**src/rtl/wb_arb_pkg.sv**
```systemverilog
// Shared types and helpers for the two-master Wishbone arbiter and its bus interface.
package wb_arb_pkg;

   localparam int WB_AW = 32;
   localparam int WB_DW = 32;
   localparam int WB_SW = WB_DW / 8;

   typedef enum logic [1:0] {
      IDLE  = 2'd0,
      GNT0  = 2'd1,
      GNT1  = 2'd2,
      ABORT = 2'd3
   } arb_state_e;

   // Bits needed to hold a counter running 0..max_val; never narrower than one bit.
   function automatic int cnt_width(input int max_val);
      return (max_val < 1) ? 1 : $clog2(max_val + 1);
   endfunction

endpackage

```
**src/rtl/wishbone_p_if.sv**
```systemverilog
// Pipelined Wishbone bundle. dat_i carries write data towards the slave, dat_o read data back.
interface wishbone_p_if;

   logic                         cyc;
   logic                         stb;
   logic                         we;
   logic [wb_arb_pkg::WB_AW-1:0] adr;
   logic [wb_arb_pkg::WB_SW-1:0] sel;
   logic [wb_arb_pkg::WB_DW-1:0] dat_i;
   logic [wb_arb_pkg::WB_DW-1:0] dat_o;
   logic                         ack;
   logic                         err;
   logic                         stall;

   modport master (output cyc, stb, we, adr, sel, dat_i,
                   input  dat_o, ack, err, stall);

   modport slave  (input  cyc, stb, we, adr, sel, dat_i,
                   output dat_o, ack, err, stall);

endinterface

```
**src/rtl/wb_arbiter_2m.sv**
```systemverilog
// Two-master round-robin Wishbone arbiter with bus lock, outstanding limit and hung-cycle abort.
//
// state | meaning
// IDLE  | no grant; slave bus idle, both masters stalled
// GNT0  | master 0 owns the slave until it drops cyc
// GNT1  | master 1 owns the slave until it drops cyc
// ABORT | timed-out cycle; wait for the aborted master (last) to drop cyc
module wb_arbiter_2m
   import wb_arb_pkg::*;
#(
   parameter int MAX_OUTSTANDING = 4,
   parameter int TIMEOUT         = 255
) (
   input  logic         clk_i,
   input  logic         rst_ni,
   wishbone_p_if.slave  m0,
   wishbone_p_if.slave  m1,
   wishbone_p_if.master s
);

   localparam int            OW        = cnt_width(MAX_OUTSTANDING);
   localparam int            TW        = cnt_width(TIMEOUT);
   localparam logic [OW-1:0] OUTST_MAX = OW'(MAX_OUTSTANDING);
   localparam logic [TW-1:0] TMO_LIMIT = TW'(TIMEOUT);

   arb_state_e    state, state_nxt;
   logic          last;
   logic [OW-1:0] outst, outst_nxt;
   logic [TW-1:0] tmo, tmo_nxt;

   logic             granted, gnt_sel, tmo_hit, pass, full;
   logic             g_cyc, g_stb, g_we;
   logic [WB_AW-1:0] g_adr;
   logic [WB_SW-1:0] g_sel;
   logic [WB_DW-1:0] g_dat;
   logic             stb_out, accept, resp;
   logic             rsp_ack, rsp_err, rsp_stall;
   logic [WB_DW-1:0] rsp_dat;

   // Grant qualifiers and the request-side two-way mux.
   always_comb begin
      granted = (state == GNT0) || (state == GNT1);
      gnt_sel = (state == GNT1);
      tmo_hit = (TIMEOUT != 0) && granted && (tmo == TMO_LIMIT);
      pass    = granted && !tmo_hit;
      full    = (outst == OUTST_MAX);
      g_cyc   = gnt_sel ? m1.cyc   : m0.cyc;
      g_stb   = gnt_sel ? m1.stb   : m0.stb;
      g_we    = gnt_sel ? m1.we    : m0.we;
      g_adr   = gnt_sel ? m1.adr   : m0.adr;
      g_sel   = gnt_sel ? m1.sel   : m0.sel;
      g_dat   = gnt_sel ? m1.dat_i : m0.dat_i;
      stb_out = pass && g_cyc && g_stb && !full;
      accept  = stb_out && !s.stall;
      resp    = pass && g_cyc && (s.ack || s.err);
   end

   // Bus steering: granted master passes straight through, everyone else sees stall and no response.
   always_comb begin
      s.cyc   = pass && g_cyc;
      s.stb   = stb_out;
      s.we    = pass && g_we;
      s.adr   = pass ? g_adr : '0;
      s.sel   = pass ? g_sel : '0;
      s.dat_i = pass ? g_dat : '0;

      // Responses after the master dropped cyc belong to an abandoned cycle and are swallowed.
      rsp_ack   = pass && g_cyc && s.ack;
      rsp_err   = tmo_hit || (pass && g_cyc && s.err);
      rsp_stall = !pass || s.stall || full;
      rsp_dat   = pass ? s.dat_o : '0;

      m0.ack   = granted && !gnt_sel && rsp_ack;
      m0.err   = granted && !gnt_sel && rsp_err;
      m0.stall = (granted && !gnt_sel) ? rsp_stall : 1'b1;
      m0.dat_o = (granted && !gnt_sel) ? rsp_dat : '0;
      m1.ack   = granted && gnt_sel && rsp_ack;
      m1.err   = granted && gnt_sel && rsp_err;
      m1.stall = (granted && gnt_sel) ? rsp_stall : 1'b1;
      m1.dat_o = (granted && gnt_sel) ? rsp_dat : '0;
   end

   // Next-state: round-robin on ties, hold grant while cyc stays high, abort on timeout.
   always_comb begin
      state_nxt = state;
      case (state)
         IDLE: begin
            if (m0.cyc && m1.cyc) state_nxt = last ? GNT0 : GNT1;
            else if (m0.cyc)      state_nxt = GNT0;
            else if (m1.cyc)      state_nxt = GNT1;
         end
         GNT0: begin
            if (tmo_hit)      state_nxt = ABORT;
            else if (!m0.cyc) state_nxt = m1.cyc ? GNT1 : IDLE;
         end
         GNT1: begin
            if (tmo_hit)      state_nxt = ABORT;
            else if (!m1.cyc) state_nxt = m0.cyc ? GNT0 : IDLE;
         end
         ABORT: begin
            if (!(last ? m1.cyc : m0.cyc)) state_nxt = IDLE;
         end
         default: state_nxt = IDLE;
      endcase
   end

   // Outstanding and timeout counters; both collapse to zero whenever no live granted cycle exists.
   always_comb begin
      outst_nxt = outst;
      if (!pass || !g_cyc)                      outst_nxt = '0;
      else if (accept && !resp)                 outst_nxt = outst + 1'b1;
      else if (resp && !accept && outst != '0)  outst_nxt = outst - 1'b1;

      tmo_nxt = '0;
      if ((TIMEOUT != 0) && pass && g_cyc && (outst != '0) && !resp) tmo_nxt = tmo + 1'b1;
   end

   // State, round-robin pointer and counters; last starts at 1 so m0 wins the first tie.
   always_ff @(posedge clk_i or negedge rst_ni) begin
      if (!rst_ni) begin
         state <= IDLE;
         last  <= 1'b1;
         outst <= '0;
         tmo   <= '0;
      end else begin
         state <= state_nxt;
         outst <= outst_nxt;
         tmo   <= tmo_nxt;
         if (state_nxt == GNT0)      last <= 1'b0;
         else if (state_nxt == GNT1) last <= 1'b1;
      end
   end

endmodule
```
**src/flat_wrapper.sv**
```systemverilog
// flat-port wrapper written by rule: the top's interface ports become plain ports
module wb_arbiter_2m_flat import wb_arb_pkg::*;
#(
   parameter int MAX_OUTSTANDING = 4,
   parameter int TIMEOUT         = 255
)
  (clk_i, rst_ni, m0_cyc, m0_stb, m0_we, m0_adr, m0_sel, m0_dat_i, m0_dat_o, m0_ack, m0_err, m0_stall, m1_cyc, m1_stb, m1_we, m1_adr, m1_sel, m1_dat_i, m1_dat_o, m1_ack, m1_err, m1_stall, s_cyc, s_stb, s_we, s_adr, s_sel, s_dat_i, s_dat_o, s_ack, s_err, s_stall);
  wishbone_p_if m0_i ();
  wishbone_p_if m1_i ();
  wishbone_p_if s_i ();
  input  logic clk_i;
  input  logic rst_ni;
  input wire logic [$bits(m0_i.cyc)-1:0] m0_cyc;
  input wire logic [$bits(m0_i.stb)-1:0] m0_stb;
  input wire logic [$bits(m0_i.we)-1:0] m0_we;
  input wire logic [$bits(m0_i.adr)-1:0] m0_adr;
  input wire logic [$bits(m0_i.sel)-1:0] m0_sel;
  input wire logic [$bits(m0_i.dat_i)-1:0] m0_dat_i;
  output wire logic [$bits(m0_i.dat_o)-1:0] m0_dat_o;
  output wire logic [$bits(m0_i.ack)-1:0] m0_ack;
  output wire logic [$bits(m0_i.err)-1:0] m0_err;
  output wire logic [$bits(m0_i.stall)-1:0] m0_stall;
  input wire logic [$bits(m1_i.cyc)-1:0] m1_cyc;
  input wire logic [$bits(m1_i.stb)-1:0] m1_stb;
  input wire logic [$bits(m1_i.we)-1:0] m1_we;
  input wire logic [$bits(m1_i.adr)-1:0] m1_adr;
  input wire logic [$bits(m1_i.sel)-1:0] m1_sel;
  input wire logic [$bits(m1_i.dat_i)-1:0] m1_dat_i;
  output wire logic [$bits(m1_i.dat_o)-1:0] m1_dat_o;
  output wire logic [$bits(m1_i.ack)-1:0] m1_ack;
  output wire logic [$bits(m1_i.err)-1:0] m1_err;
  output wire logic [$bits(m1_i.stall)-1:0] m1_stall;
  output wire logic [$bits(s_i.cyc)-1:0] s_cyc;
  output wire logic [$bits(s_i.stb)-1:0] s_stb;
  output wire logic [$bits(s_i.we)-1:0] s_we;
  output wire logic [$bits(s_i.adr)-1:0] s_adr;
  output wire logic [$bits(s_i.sel)-1:0] s_sel;
  output wire logic [$bits(s_i.dat_i)-1:0] s_dat_i;
  input wire logic [$bits(s_i.dat_o)-1:0] s_dat_o;
  input wire logic [$bits(s_i.ack)-1:0] s_ack;
  input wire logic [$bits(s_i.err)-1:0] s_err;
  input wire logic [$bits(s_i.stall)-1:0] s_stall;
  assign m0_i.cyc = m0_cyc;
  assign m0_i.stb = m0_stb;
  assign m0_i.we = m0_we;
  assign m0_i.adr = m0_adr;
  assign m0_i.sel = m0_sel;
  assign m0_i.dat_i = m0_dat_i;
  assign m0_dat_o = m0_i.dat_o;
  assign m0_ack = m0_i.ack;
  assign m0_err = m0_i.err;
  assign m0_stall = m0_i.stall;
  assign m1_i.cyc = m1_cyc;
  assign m1_i.stb = m1_stb;
  assign m1_i.we = m1_we;
  assign m1_i.adr = m1_adr;
  assign m1_i.sel = m1_sel;
  assign m1_i.dat_i = m1_dat_i;
  assign m1_dat_o = m1_i.dat_o;
  assign m1_ack = m1_i.ack;
  assign m1_err = m1_i.err;
  assign m1_stall = m1_i.stall;
  assign s_cyc = s_i.cyc;
  assign s_stb = s_i.stb;
  assign s_we = s_i.we;
  assign s_adr = s_i.adr;
  assign s_sel = s_i.sel;
  assign s_dat_i = s_i.dat_i;
  assign s_i.dat_o = s_dat_o;
  assign s_i.ack = s_ack;
  assign s_i.err = s_err;
  assign s_i.stall = s_stall;
  wb_arbiter_2m #(.MAX_OUTSTANDING(MAX_OUTSTANDING), .TIMEOUT(TIMEOUT)) u_core (.clk_i(clk_i), .rst_ni(rst_ni), .m0(m0_i), .m1(m1_i), .s(s_i));
endmodule
```
**config.mk**
```make
export PLATFORM = ihp-sg13g2
export DESIGN_NAME = wb_arbiter_2m_flat
export DESIGN_NICKNAME = d
export VERILOG_FILES = /design/src/rtl/wb_arb_pkg.sv /design/src/rtl/wishbone_p_if.sv /design/src/rtl/wb_arbiter_2m.sv /design/src/flat_wrapper.sv
export SDC_FILE = /design/constraint.sdc
export NUM_CORES = 1
export LEC_CHECK = 0
export BUFFER_PORTS_ARGS = -buffer_cell sg13g2_buf_4
export CAP_MARGIN = 10
export CORE_MARGIN = 24
export CORE_UTILIZATION = 40
export CTS_CLUSTER_SIZE = 8
export DETAILED_ROUTE_END_ITERATION = 16
export PLACE_DENSITY_LB_ADDON = 0.05
export SYNTH_ARGS = -nofsm -noshare
export SYNTH_HDL_FRONTEND = slang
export SYNTH_SLANG_ARGS = --single-unit
```
**constraint.sdc**
```tcl
create_clock -name clk_i -period 1.92 [get_ports clk_i]
set_input_delay 0.384 -clock clk_i [delete_from_list [all_inputs] [get_ports clk_i]]
set_output_delay 0.384 -clock clk_i [all_outputs]
set_load 0.005 [all_outputs]
```
Word level (Yosys, flattened, before mapping)
Index checks and enable logic that the tools add are counted.
- input port bits: 179
- flip-flop bits (word level): 14
- logic and storage cells: 87
- output and inout bits: 141
- multiplexer cells: 33
- equal/unequal tests: 7
- reductions and logical operators: 40
- add/subtract/negate cells: 3
- operator list (operator ; count):
    $mux 32 ; 7
    $logic_and 1x1->1 ; 22
    $mux 2 ; 10
    $mux 1 ; 9
    $mux 3 ; 3
    $add 8x1->8 const B ; 1
    $eq 8x8->1 const B ; 1
    $logic_not 1->1 ; 8
    $mux 4 ; 2
    $mux 8 ; 1
    $pmux 2 s4 ; 1
    $eq 2x2->1 const B ; 3
    $logic_or 1x1->1 ; 6
    $reduce_bool 3->1 ; 2
    $eq 2x1->1 const B ; 2
    $add 3x1->3 const B ; 1
    $eq 3x3->1 const B ; 1
    $sub 3x1->3 const B ; 1
    $logic_not 2->1 ; 1
    $reduce_bool 2->1 ; 1

Depth between registers and ports, before layout
Gate-level depths: netlist of run 1.
- depth after elaboration: 15
- depth in mapped cells: 9
- mapped depth without buffers: 6

Worst setup path before layout of run 1
No wires, ideal clock.
- kind: register to output
- start: register u_core.tmo[0]
- end: output port s_adr[21]
- path buffers: 3
- data arrival time: 0.981 ns
- required time: 1.536 ns
- setup slack: 0.555 ns
- stages on the path, launching flop included: 8
- path through: dfrbpq_1 > nand4_1 > nor3_2 > a21o_1 > buf_2 > buf_8 > buf_8 > a21oi_1
- longest elaborated chain between the ends: 5
- ends and longest elaborated chain (item ; RTL line ; RTL):
    start: declaration ; wb_arbiter_2m.sv:29 ; logic [TW-1:0] tmo, tmo_nxt;
    start signal: assignment ; wb_arbiter_2m.sv:128 ; tmo <= tmo_nxt;
    $eq 8x8->1 ; wb_arbiter_2m.sv:44 ; tmo_hit = (TIMEOUT != 0) && granted && (tmo == TMO_LIMIT);
    $logic_and 1x1->1 ; wb_arbiter_2m.sv:44 ;
    $logic_not 1->1 ; wb_arbiter_2m.sv:45 ; pass = granted && !tmo_hit;
    $logic_and 1x1->1 ; wb_arbiter_2m.sv:45 ;
    $mux 32 ; wb_arbiter_2m.sv:63 ; s.adr = pass ? g_adr : '0;
    end: declaration ; flat_wrapper.sv:36 ; output wire logic [$bits(s_i.adr)-1:0] s_adr;
No other way between the ends.

Worst setup path in the final report of run 1
- start: register u_core.tmo[0]
- end: output port s_dat_i[14]
- longest elaborated chain between the ends: 5
- ends and longest elaborated chain (item ; RTL line ; RTL):
    $eq 8x8->1 ; wb_arbiter_2m.sv:44 ;
    $logic_and 1x1->1 ; wb_arbiter_2m.sv:44 ;
    $logic_not 1->1 ; wb_arbiter_2m.sv:45 ;
    $logic_and 1x1->1 ; wb_arbiter_2m.sv:45 ;
    $mux 32 ; wb_arbiter_2m.sv:65 ; s.dat_i = pass ? g_dat : '0;
    end: declaration ; flat_wrapper.sv:38 ; output wire logic [$bits(s_i.dat_i)-1:0] s_dat_i;
No other way between the ends.

==> flow_summary.toml, run 1 <==
[clock_tree]
path_clk_slew_ns = 0.06
cts_max_path_buffers = 2
cts_sinks = 14
clkLatencyLatePin_ns = 0.18
cts_tree = "built"
cts_hold_buf = 0
clk_root_buffer_cell = "buf_4"
htree_levels = 1
cts_buffers = 3

[floorplanning]
coreArea_um2 = 10000
ios = 320
row_count = 26
die_x_um = 150
dieArea_um2 = 22600
nWellTaps = 0
die_h_um = 150
start_util_pct = 41.8

[drt]
final_antenna_net_count = 0
routed_via_density = 5.76
drtIter0Drc = 413
drtPass1Iterations = 5
routed_wl_mm = 26.0
num_vias = 4378
wl_per_cell_um = 34.2
drc = 0

[worst_setup_path]
crit_family = "buffers and inverters"
cp.buffers_inverters = 3
endpoint_kind = "primary output"
slowest_stage = "dfrbpq_1"
r2r-start = "u_core.state[0]$_DFF_PN0_"
start_kind = "flop"
crit_path_max_incr_delay_ns = 0.27
cp_max_fo = 8
crit_arrival_ns = 1.52
worstPathCellList = "nand4_1, nor3_2, a21o_2, buf_2, buf_1, a21oi_1, buf_4"
path_class = "flop to primary output"
startpoint = "u_core.tmo[0]$_DFF_PN0_"
worst-endpoint-required_ns = 1.54

[grt]
grt_usage_pct = 14.9
grt_pass1_vias = 4007
grt_start_max_net_pins = 9
grt_pass1_wl_mm = 35.3
grt_overflow = 0
grt_antenna_before_repair = 0

[yosys]
ys_seq_area_share_pct = 16.3
avgSynthCellArea_um2 = 10.0
synth_nets = 598
synth_cells = 419
synth_seq_cells = 14
yosysWarningCount = 1
ys_types = 31
synth.cell_area_um2 = 4200

[sta]
setup_viol = 0
worst_pin_slew_ns = 0.492
hold_ws_ns = 0.316
post-route-min-period_ns = 1.91
final.setup.tns_ns = 0
fmax_mhz = 524
fin_crit_sh_pct = 99.3
drv_fanout = 0
hold_viol = 0
slew_headroom_pct = 80.4
finClkSkew_ns = 0.00900
slew_viol_final = 0

[place]
hpwlAfterDp_mm = 23.6
gp_congestion = 0.672
io_buffers = 319

[finish]
fill_cells = 317
nNetsFinal = 941
area_growth_pct = 113
drive_gt1_share_pct = 44.9
n_antenna_cell = 0
finish.utilization_pct = 88.9

[run]
drv_cap = 0

[power]
ir_worst_vdd_uv = 7780
p_leak_nw = 191
powerDensity_nw_per_um2 = 427
power.total_w = 0.00382

[min_path]
hp-class = "flop to flop"
min_from = "u_core.tmo[7]$_DFF_PN0_"

[outcome]
status = "finished clean"
## routing by layer
metal / wire length, um / GRT usage (%)
Metal5: 51 / 0
Metal4: 1900 / 0.432
Metal3: 11100 / 22.1
Metal2: 12900 / 39.0
## cells by family after synthesis
family,Yosys count,share of synthesized area (%)
flops,14,16.3
mux,1,0.432
xor+xnor,6,2.07
compound gates,94,20.7
buf+inv,41,9.55
simple gates,263,50.9
## tightest hold or removal path: stages, from the launching register on
cell and delay [ns]:
dfrbpq_1 0.20, a21oi_1 0.06, nor2_2 0.03
## what timing repair did
action | CTS | global route
setup buffers | 1 | 1
endpoints found under the hold margin | 0 | 0
endpoints found under the setup margin | 70 | 76
pin swaps | 1 | 1
gates resized for setup | 1 | 6
## synth_stat cells (all sizes together)
master  count  share of area, %
nand2     147                25
a21oi      80                17
and2       66                14
buf        34               8.5
nor2       22               4.5
dfrbpq     14                16
o21ai       8               1.7
inv         7               1.0
nand3       7               1.5
nor2b       6               1.3
nand2b      4              0.86
xnor2       4               1.4
a21o        3              0.91
a22oi       3              0.77
or2         3              0.69
nor3        2              0.60
xor2        2              0.69
and3        1              0.30
and4        1              0.35
mux2        1              0.43
nand4       1              0.26
nor4        1              0.26
or3         1              0.30
or4         1              0.35
## final timing paths
| check | to | slack, ns | cells after the start |
|---|---|---|---|
| setup reg to reg | u_core.tmo[6]$_DFF_PN0_ | 0.40 | 7 |
| hold reg to reg | u_core.tmo[7]$_DFF_PN0_ | 0.32 | 2 |
| hold / removal | u_core.tmo[7]$_DFF_PN0_ | 0.32 | 2 |
| max in group asynchronous | u_core.state[0]$_DFF_PN0_ | 1.20 | 2 |
| setup / recovery | s_dat_i[14] | 0.01 | 7 |
| min in group asynchronous | u_core.outst[2]$_DFFE_PN0P_ | 0.41 | 1 |
## layout by cell type (no fill, tap or decap), drive strengths merged
master	Yosys	final
a21o	3	3
a21oi	80	80
a22oi	3	3
and2	66	66
and3	1	1
and4	1	1
buf	34	375
dfrbpq	14	14
inv	7	7
mux2	1	1
nand2	147	147
nand2b	4	4
nand3	7	7
nand4	1	1
nor2	22	22
nor2b	6	6
nor3	2	2
nor4	1	1
o21ai	8	8
or2	3	3
or3	1	1
or4	1	1
xnor2	4	4
xor2	2	2
## layout make-up
cell class              count  area [um^2]  share of cell area, %
clock buffers               3         43.5                  0.488
repair buffers            372         5030                   56.3
multi-input cells         364         3130                   35.0
flip-flops and latches     14          686                   7.68
inverters                   7         43.5                  0.488
## registers in the layout, summed over array words and instances, names as in the netlist
signal        cells
u_core.state      2
u_core.outst      3
u_core.tmo        8
u_core.last       1
## power breakdown
part,total (W),internal (W),switching [W]
clock,0.000121,0.0000578,0.0000633
sequential,0.000459,0.000435,0.0000238
combinational,0.00324,0.00170,0.00154
## stage by stage
step / cells / instance area, um^2 / setup slack (ns)
detailed placement: 755 / 8850 / 0.0598
global placement: 755 / 8850 / 0.182
global route: 760 / 8930 / -0.0434
finish: 760 / 8930 / 0.0128
floorplan: 419 / 4200 / 0.555
CTS: 759 / 8900 / 0.0376
Power figures use the tool's default switching activity.
==> run 2, diff against run 1 <==
--- a/config.mk
+++ b/config.mk
@@ -6,7 +6,8 @@
 export NUM_CORES = 1
 export LEC_CHECK = 0
 export BUFFER_PORTS_ARGS = -buffer_cell sg13g2_buf_4
-export CAP_MARGIN = 10
+export CAP_MARGIN = 20
+export CORE_ASPECT_RATIO = 1.4
 export CORE_MARGIN = 24
 export CORE_UTILIZATION = 40
 export CTS_CLUSTER_SIZE = 8
==> run 2 against run 1 <==
Effect of this change: fmax up 0.43%; final area up 0.77%; critical path depth up 1; global-route usage decreased by 1.1 points; hold slack better by 0.015 ns; combinational power hardly changed; critical path type unchanged; clock power down 6%; sequential share of layout area down 0.059 points; via count shrank 5.3%; highest routed layer is now Metal4.
==> flow_summary.toml, run 2 (same netlist as run 1, synthesis figures left out) <==
[floorplanning]
die_x_um = 135
start_util_pct = 41.5
die_h_um = 169
row_count = 31
dieArea_um2 = 22800
coreArea_um2 = 10100
nWellTaps = 0
ios = 320

[finish]
largest_register_ffs = 8
regMostFlops = "u_core.tmo"
n_antenna_cell = 0
reg.largest.list = "u_core.tmo: 8 flops, u_core.outst: 3 flops, u_core.state: 2 flops"
fill_cells = 362
drive_gt1_share_pct = 45.0
fin_area_um2 = 9000
nNetsFinal = 950
area_growth_pct = 114
final_cells = 769
layout_commonest_cell = "buf_4"
layout_common_cells = "322 x buf_4, 147 x nand2_1, 80 x a21oi_1"

[clock_tree]
cts_tree = "built"
cts_buffers = 3
htree_levels = 1
path_clk_slew_ns = 0.05
clkLatencyLatePin_ns = 0.17
cts_max_path_buffers = 2
clk_root_buffer_cell = "buf_4"
cts_sinks = 14

[place]
gp_congestion = 0.702
dp_cells = 764
io_buffers = 319
dpl_cell_area_um2 = 8920
hpwlAfterDp_mm = 22.5

[grt]
grt_antenna_before_repair = 0
grt_start_max_net_pins = 9
grt_overflow = 0
grt_usage_pct = 13.7
grt_pass1_wl_mm = 32.9
grt_pass1_vias = 3781

[worst_setup_path]
endpoint_kind = "primary output"
start_kind = "flop"
worst-endpoint-required_ns = 1.54
crit_arrival_ns = 1.52
path_class = "flop to primary output"
cp_max_fo = 8

[sta]
drv_fanout = 0
slew_headroom_pct = 80.0
rsz0062_at_grt = "yes"
hold_viol = 0
fin_crit_sh_pct = 98.9
post-route-min-period_ns = 1.90
setup_viol = 0
fmax_mhz = 527
slew_viol_final = 0
worst_pin_slew_ns = 0.501
finClkSkew_ns = 0.00312
hold_ws_ns = 0.331

[drt]
drtPass1Iterations = 4
routed_via_density = 5.39
drtIter0Drc = 261
drc = 0
wl_per_cell_um = 31.3
final_antenna_net_count = 0
routed_wl_mm = 24.1
num_vias = 4147

[run]
drv_cap = 0

[min_path]
hp-class = "flop to flop"

[outcome]
status = "finished clean"

[power]
p_leak_nw = 186
power.total_w = 0.00382
ir_worst_vdd_uv = 10400
powerDensity_nw_per_um2 = 425
==> run 2: cell count changes in the layout (fill, tap and decap cells not counted), sizes merged <==
cell,delta
buf,+9
==> run 2: worst paths after layout <==
kind | startpoint | to | slack [ns] | cells past startpoint
min in group asynchronous | rst_ni | u_core.last$_DFFE_PN1P_ | 0.39 | 1
max reg2reg | u_core.state[0]$_DFF_PN0_ | u_core.tmo[5]$_DFF_PN0_ | 0.42 | 7
max in group asynchronous | rst_ni | u_core.tmo[2]$_DFF_PN0_ | 1.11 | 3
min reg2reg | u_core.tmo[7]$_DFF_PN0_ | u_core.tmo[7]$_DFF_PN0_ | 0.33 | 2
min | u_core.tmo[7]$_DFF_PN0_ | u_core.tmo[7]$_DFF_PN0_ | 0.33 | 2
max | u_core.tmo[0]$_DFF_PN0_ | s_dat_i[30] | 0.02 | 8
==> run 2: cell type report <==
cell class / instances / area [um^2] / share of cell area, %
Sequential cell: 14 / 686 / 7.62
Clock buffer: 3 / 43.5 / 0.484
Inverter: 7 / 43.5 / 0.484
Timing Repair Buffer: 381 / 5100 / 56.7
Multi-Input combinational cell: 364 / 3130 / 34.7
==> run 2: metrics by stage <==
stage | utilization (%) | TNS [ns] | worst slack [ns]
floorplan | - | 0 | 0.555
global placement | 88.0 | 0 | 0.288
detailed placement | 88.1 | 0 | 0.208
CTS | 88.5 | 0 | 0.00111
global route | 88.9 | -2.50 | -0.0775
finish | 88.9 | 0 | 0.0210
==> run 2: critical path: stages (launching register included) <==
cell and delay [ns]:
dfrbpq_1 0.25, nand4_1 0.13, buf_2 0.13, nor3_2 0.18
a21o_1 0.13, buf_1 0.16, buf_1 0.20, a21oi_1 0.08
buf_4 0.09
==> run 2: per-layer routing <==
| layer | up-vias | global-route usage [%] | wire length [um] |
|---|---|---|---|
| Metal1 | 2058 | - | - |
| Metal5 | - | 0 | 0 |
| Metal3 | 183 | 19.6 | 10000 |
| Metal4 | 0 | 0.464 | 1200 |
| Metal2 | 1906 | 36.7 | 12800 |
==> run 2: power by group <==
| group | total, W | internal [W] | switching (W) |
|---|---|---|---|
| Combinational | 0.00325 | 0.00172 | 0.00153 |
| Sequential | 0.000456 | 0.000436 | 0.0000204 |
| Clock | 0.000114 | 0.0000576 | 0.0000568 |
==> run 2: what timing repair did <==
action,4_1_cts,5_1_grt
resized for setup,0,8
hold buffers,0,0
setup buffers,0,2
endpoints found under the setup margin,0,90
==> run 3, diff against run 2 <==
--- a/config.mk
+++ b/config.mk
@@ -5,13 +5,14 @@
 export SDC_FILE = /design/constraint.sdc
 export NUM_CORES = 1
 export LEC_CHECK = 0
-export BUFFER_PORTS_ARGS = -buffer_cell sg13g2_buf_4
 export CAP_MARGIN = 20
 export CORE_ASPECT_RATIO = 1.4
 export CORE_MARGIN = 24
-export CORE_UTILIZATION = 40
+export CORE_UTILIZATION = 70
+export CTS_BUF_LIST = sg13g2_buf_8 sg13g2_buf_16
 export CTS_CLUSTER_SIZE = 8
 export DETAILED_ROUTE_END_ITERATION = 16
+export DONT_BUFFER_PORTS = 1
 export PLACE_DENSITY_LB_ADDON = 0.05
 export SYNTH_ARGS = -nofsm -noshare
 export SYNTH_HDL_FRONTEND = slang
==> run 3 against run 2 <==
Effect of this change: final cell count down 43%; hold slack got worse by 0.026 ns; register-to-register slack improved by 0.04 ns; routed wire length down 25%; global-route usage grew 0.82 points; clock-buffer cell count is the same; first-iteration DRC count is 13% higher; die area decreased by 30%; utilization shrank 13 points.
==> flow_summary.toml, run 3 (same netlist as run 1, synthesis figures left out) <==
[outcome]
status = "finished clean"

[floorplanning]
die_x_um = 113
start_util_pct = 74.0
dieArea_um2 = 15800
row_count = 23
die_h_um = 140
coreArea_um2 = 5680
nWellTaps = 0
ios = 320

[clock_tree]
path_clk_slew_ns = 0.03
htree_levels = 1
ctsResizeCount = 0
clk_root_buffer_cell = "buf_8"
clkLatencyLatePin_ns = 0.13
cts_max_path_buffers = 2
cts_tree = "built"
cts_buffers = 3
cts_sinks = 14

[finish]
layout_commonest_cell = "nand2_1"
fill_cells = 297
n_antenna_cell = 0
largest_register_ffs = 8
nNetsFinal = 623
fin_area_um2 = 4310
drive_gt1_share_pct = 3.17
layout_common_cells = "147 x nand2_1, 80 x a21oi_1, 66 x and2_1"
regMostFlops = "u_core.tmo"
reg.largest.list = "u_core.tmo: 8 flops, u_core.outst: 3 flops, u_core.state: 2 flops"
area_growth_pct = 2.51

[power]
p_leak_nw = 101
ir_worst_vdd_uv = 35400
swShare_pct = 53.6
clockPowerShare_pct = 7.7
pwr-share-comb_pct = 72.8
p_switching_w = 0.00125
seq_power_share_pct = 19.5
p_int_w = 0.00109
power.total_w = 0.00234
powerDensity_nw_per_um2 = 543

[grt]
grt_pass1_vias = 2700
grt_overflow = 0
use_metal4_pct = 2.80
grt_busiest_layer = "Metal2"
grt_start_max_net_pins = 15
grt_usage_pct = 14.6
grtUsagemetal2_pct = 34.4
grt_antenna_before_repair = 0
grt_pass1_wl_mm = 23.9
metal3_usage_pct = 22.0

[worst_setup_path]
cp.buffers_inverters = 3
path_common_cell = "buf_1"
endpoint_kind = "primary output"
worstPathCellList = "nand4_1, nor3_2, nor2_1, buf_1, buf_1, buf_1, and2_1"
crit_arrival_ns = 1.44
crit_path_max_incr_delay_ns = 0.24
path_class = "flop to primary output"
slowest_stage = "dfrbpq_1"
worst-endpoint-required_ns = 1.54
crit_family = "simple AND/OR/NAND/NOR gates"
cp_max_fo = 8
start_kind = "flop"

[place]
io_buffers = 0
dpl_cell_area_um2 = 4210
hpwlAfterDp_mm = 16.7
gp_congestion = 0.729

[sta]
hold_ws_ns = 0.305
fin_crit_sh_pct = 95.3
drv_fanout = 0
worst_pin_slew_ns = 0.495
finClkSkew_ns = 0.00116
setup_viol = 0
post-route-min-period_ns = 1.83
rsz0062_at_grt = "yes"
final.setup.tns_ns = 0
fmax_mhz = 547
slew_headroom_pct = 80.3
hold_viol = 0
slew_viol_final = 0

[drt]
drtPass1Iterations = 4
routed_wl_mm = 18.1
num_vias = 3037
routed_via_density = 6.87
drc = 0
final_antenna_net_count = 0
wl_per_cell_um = 41.0
drtIter0Drc = 296

[run]
drv_cap = 0

[min_path]
hp-class = "flop to flop"
run 3: cell count changes in the layout (fill, tap and decap cells not counted), sizes merged:
cell  change
buf     -327
run 3: metrics by stage:
stage	std cells	setup slack [ns]	utilization [%]
after floorplan	419	0.555	-
after global placement	435	0.280	74.1
after detailed placement	435	0.194	74.1
after CTS	438	0.0443	75.4
after global routing	442	-0.0502	75.9
final	442	0.0911	75.9
run 3: cell type report:
| type | instances | area (um^2) | area share, % |
|---|---|---|---|
| multi-input cells | 364 | 3110 | 72.3 |
| inverters | 7 | 43.5 | 1.01 |
| flip-flops and latches | 14 | 686 | 15.9 |
| repair buffers | 54 | 392 | 9.10 |
| clock buffers | 3 | 70.8 | 1.64 |
run 3: worst paths after layout:
path / start / to / slack, ns / cells past startpoint
max reg2reg: u_core.tmo[0]$_DFF_PN0_ / u_core.tmo[1]$_DFF_PN0_ / 0.46 / 8
min in group asynchronous: rst_ni / u_core.last$_DFFE_PN1P_ / 0.35 / 0
min: u_core.tmo[7]$_DFF_PN0_ / u_core.tmo[7]$_DFF_PN0_ / 0.31 / 2
max: u_core.tmo[0]$_DFF_PN0_ / m0_dat_o[19] / 0.09 / 7
min reg2reg: u_core.tmo[7]$_DFF_PN0_ / u_core.tmo[7]$_DFF_PN0_ / 0.31 / 2
max in group asynchronous: rst_ni / u_core.tmo[5]$_DFF_PN0_ / 1.55 / 0
run 3: power by group through the flow:
stage	Clock (W)	Sequential [W]	Combinational [W]
after global routing	0.000192	0.000459	0.00187
final	0.000179	0.000456	0.00170
after global placement	0	0.000458	0.00166
after CTS	0.000182	0.000455	0.00169
after detailed placement	0	0.000459	0.00168
after floorplan	0	0.000451	0.00128
run 3: what timing repair did:
action / 4_1_cts / 5_1_grt
setup endpoints to repair: 0 / 37
hold buffers: 0 / 0
setup buffers: 0 / 4
hold endpoints to repair: 0 / 0
run 3: worst reg2reg max path: cells and delay by family, from the launching register on:
kind	cells	stage delay [ns]
flip-flops	1	0.22
buffers and inverters	3	0.26
AND/OR/NAND/NOR	5	0.85
run 3: metal layers:
metal / share of wire (%) / vias up / wire length [um]
Metal5: 0.88 / - / 159
Metal2: 47 / 1427 / 8450
Metal1: - / 1406 / -
Metal3: 45 / 196 / 8080
Metal4: 7.8 / 8 / 1420
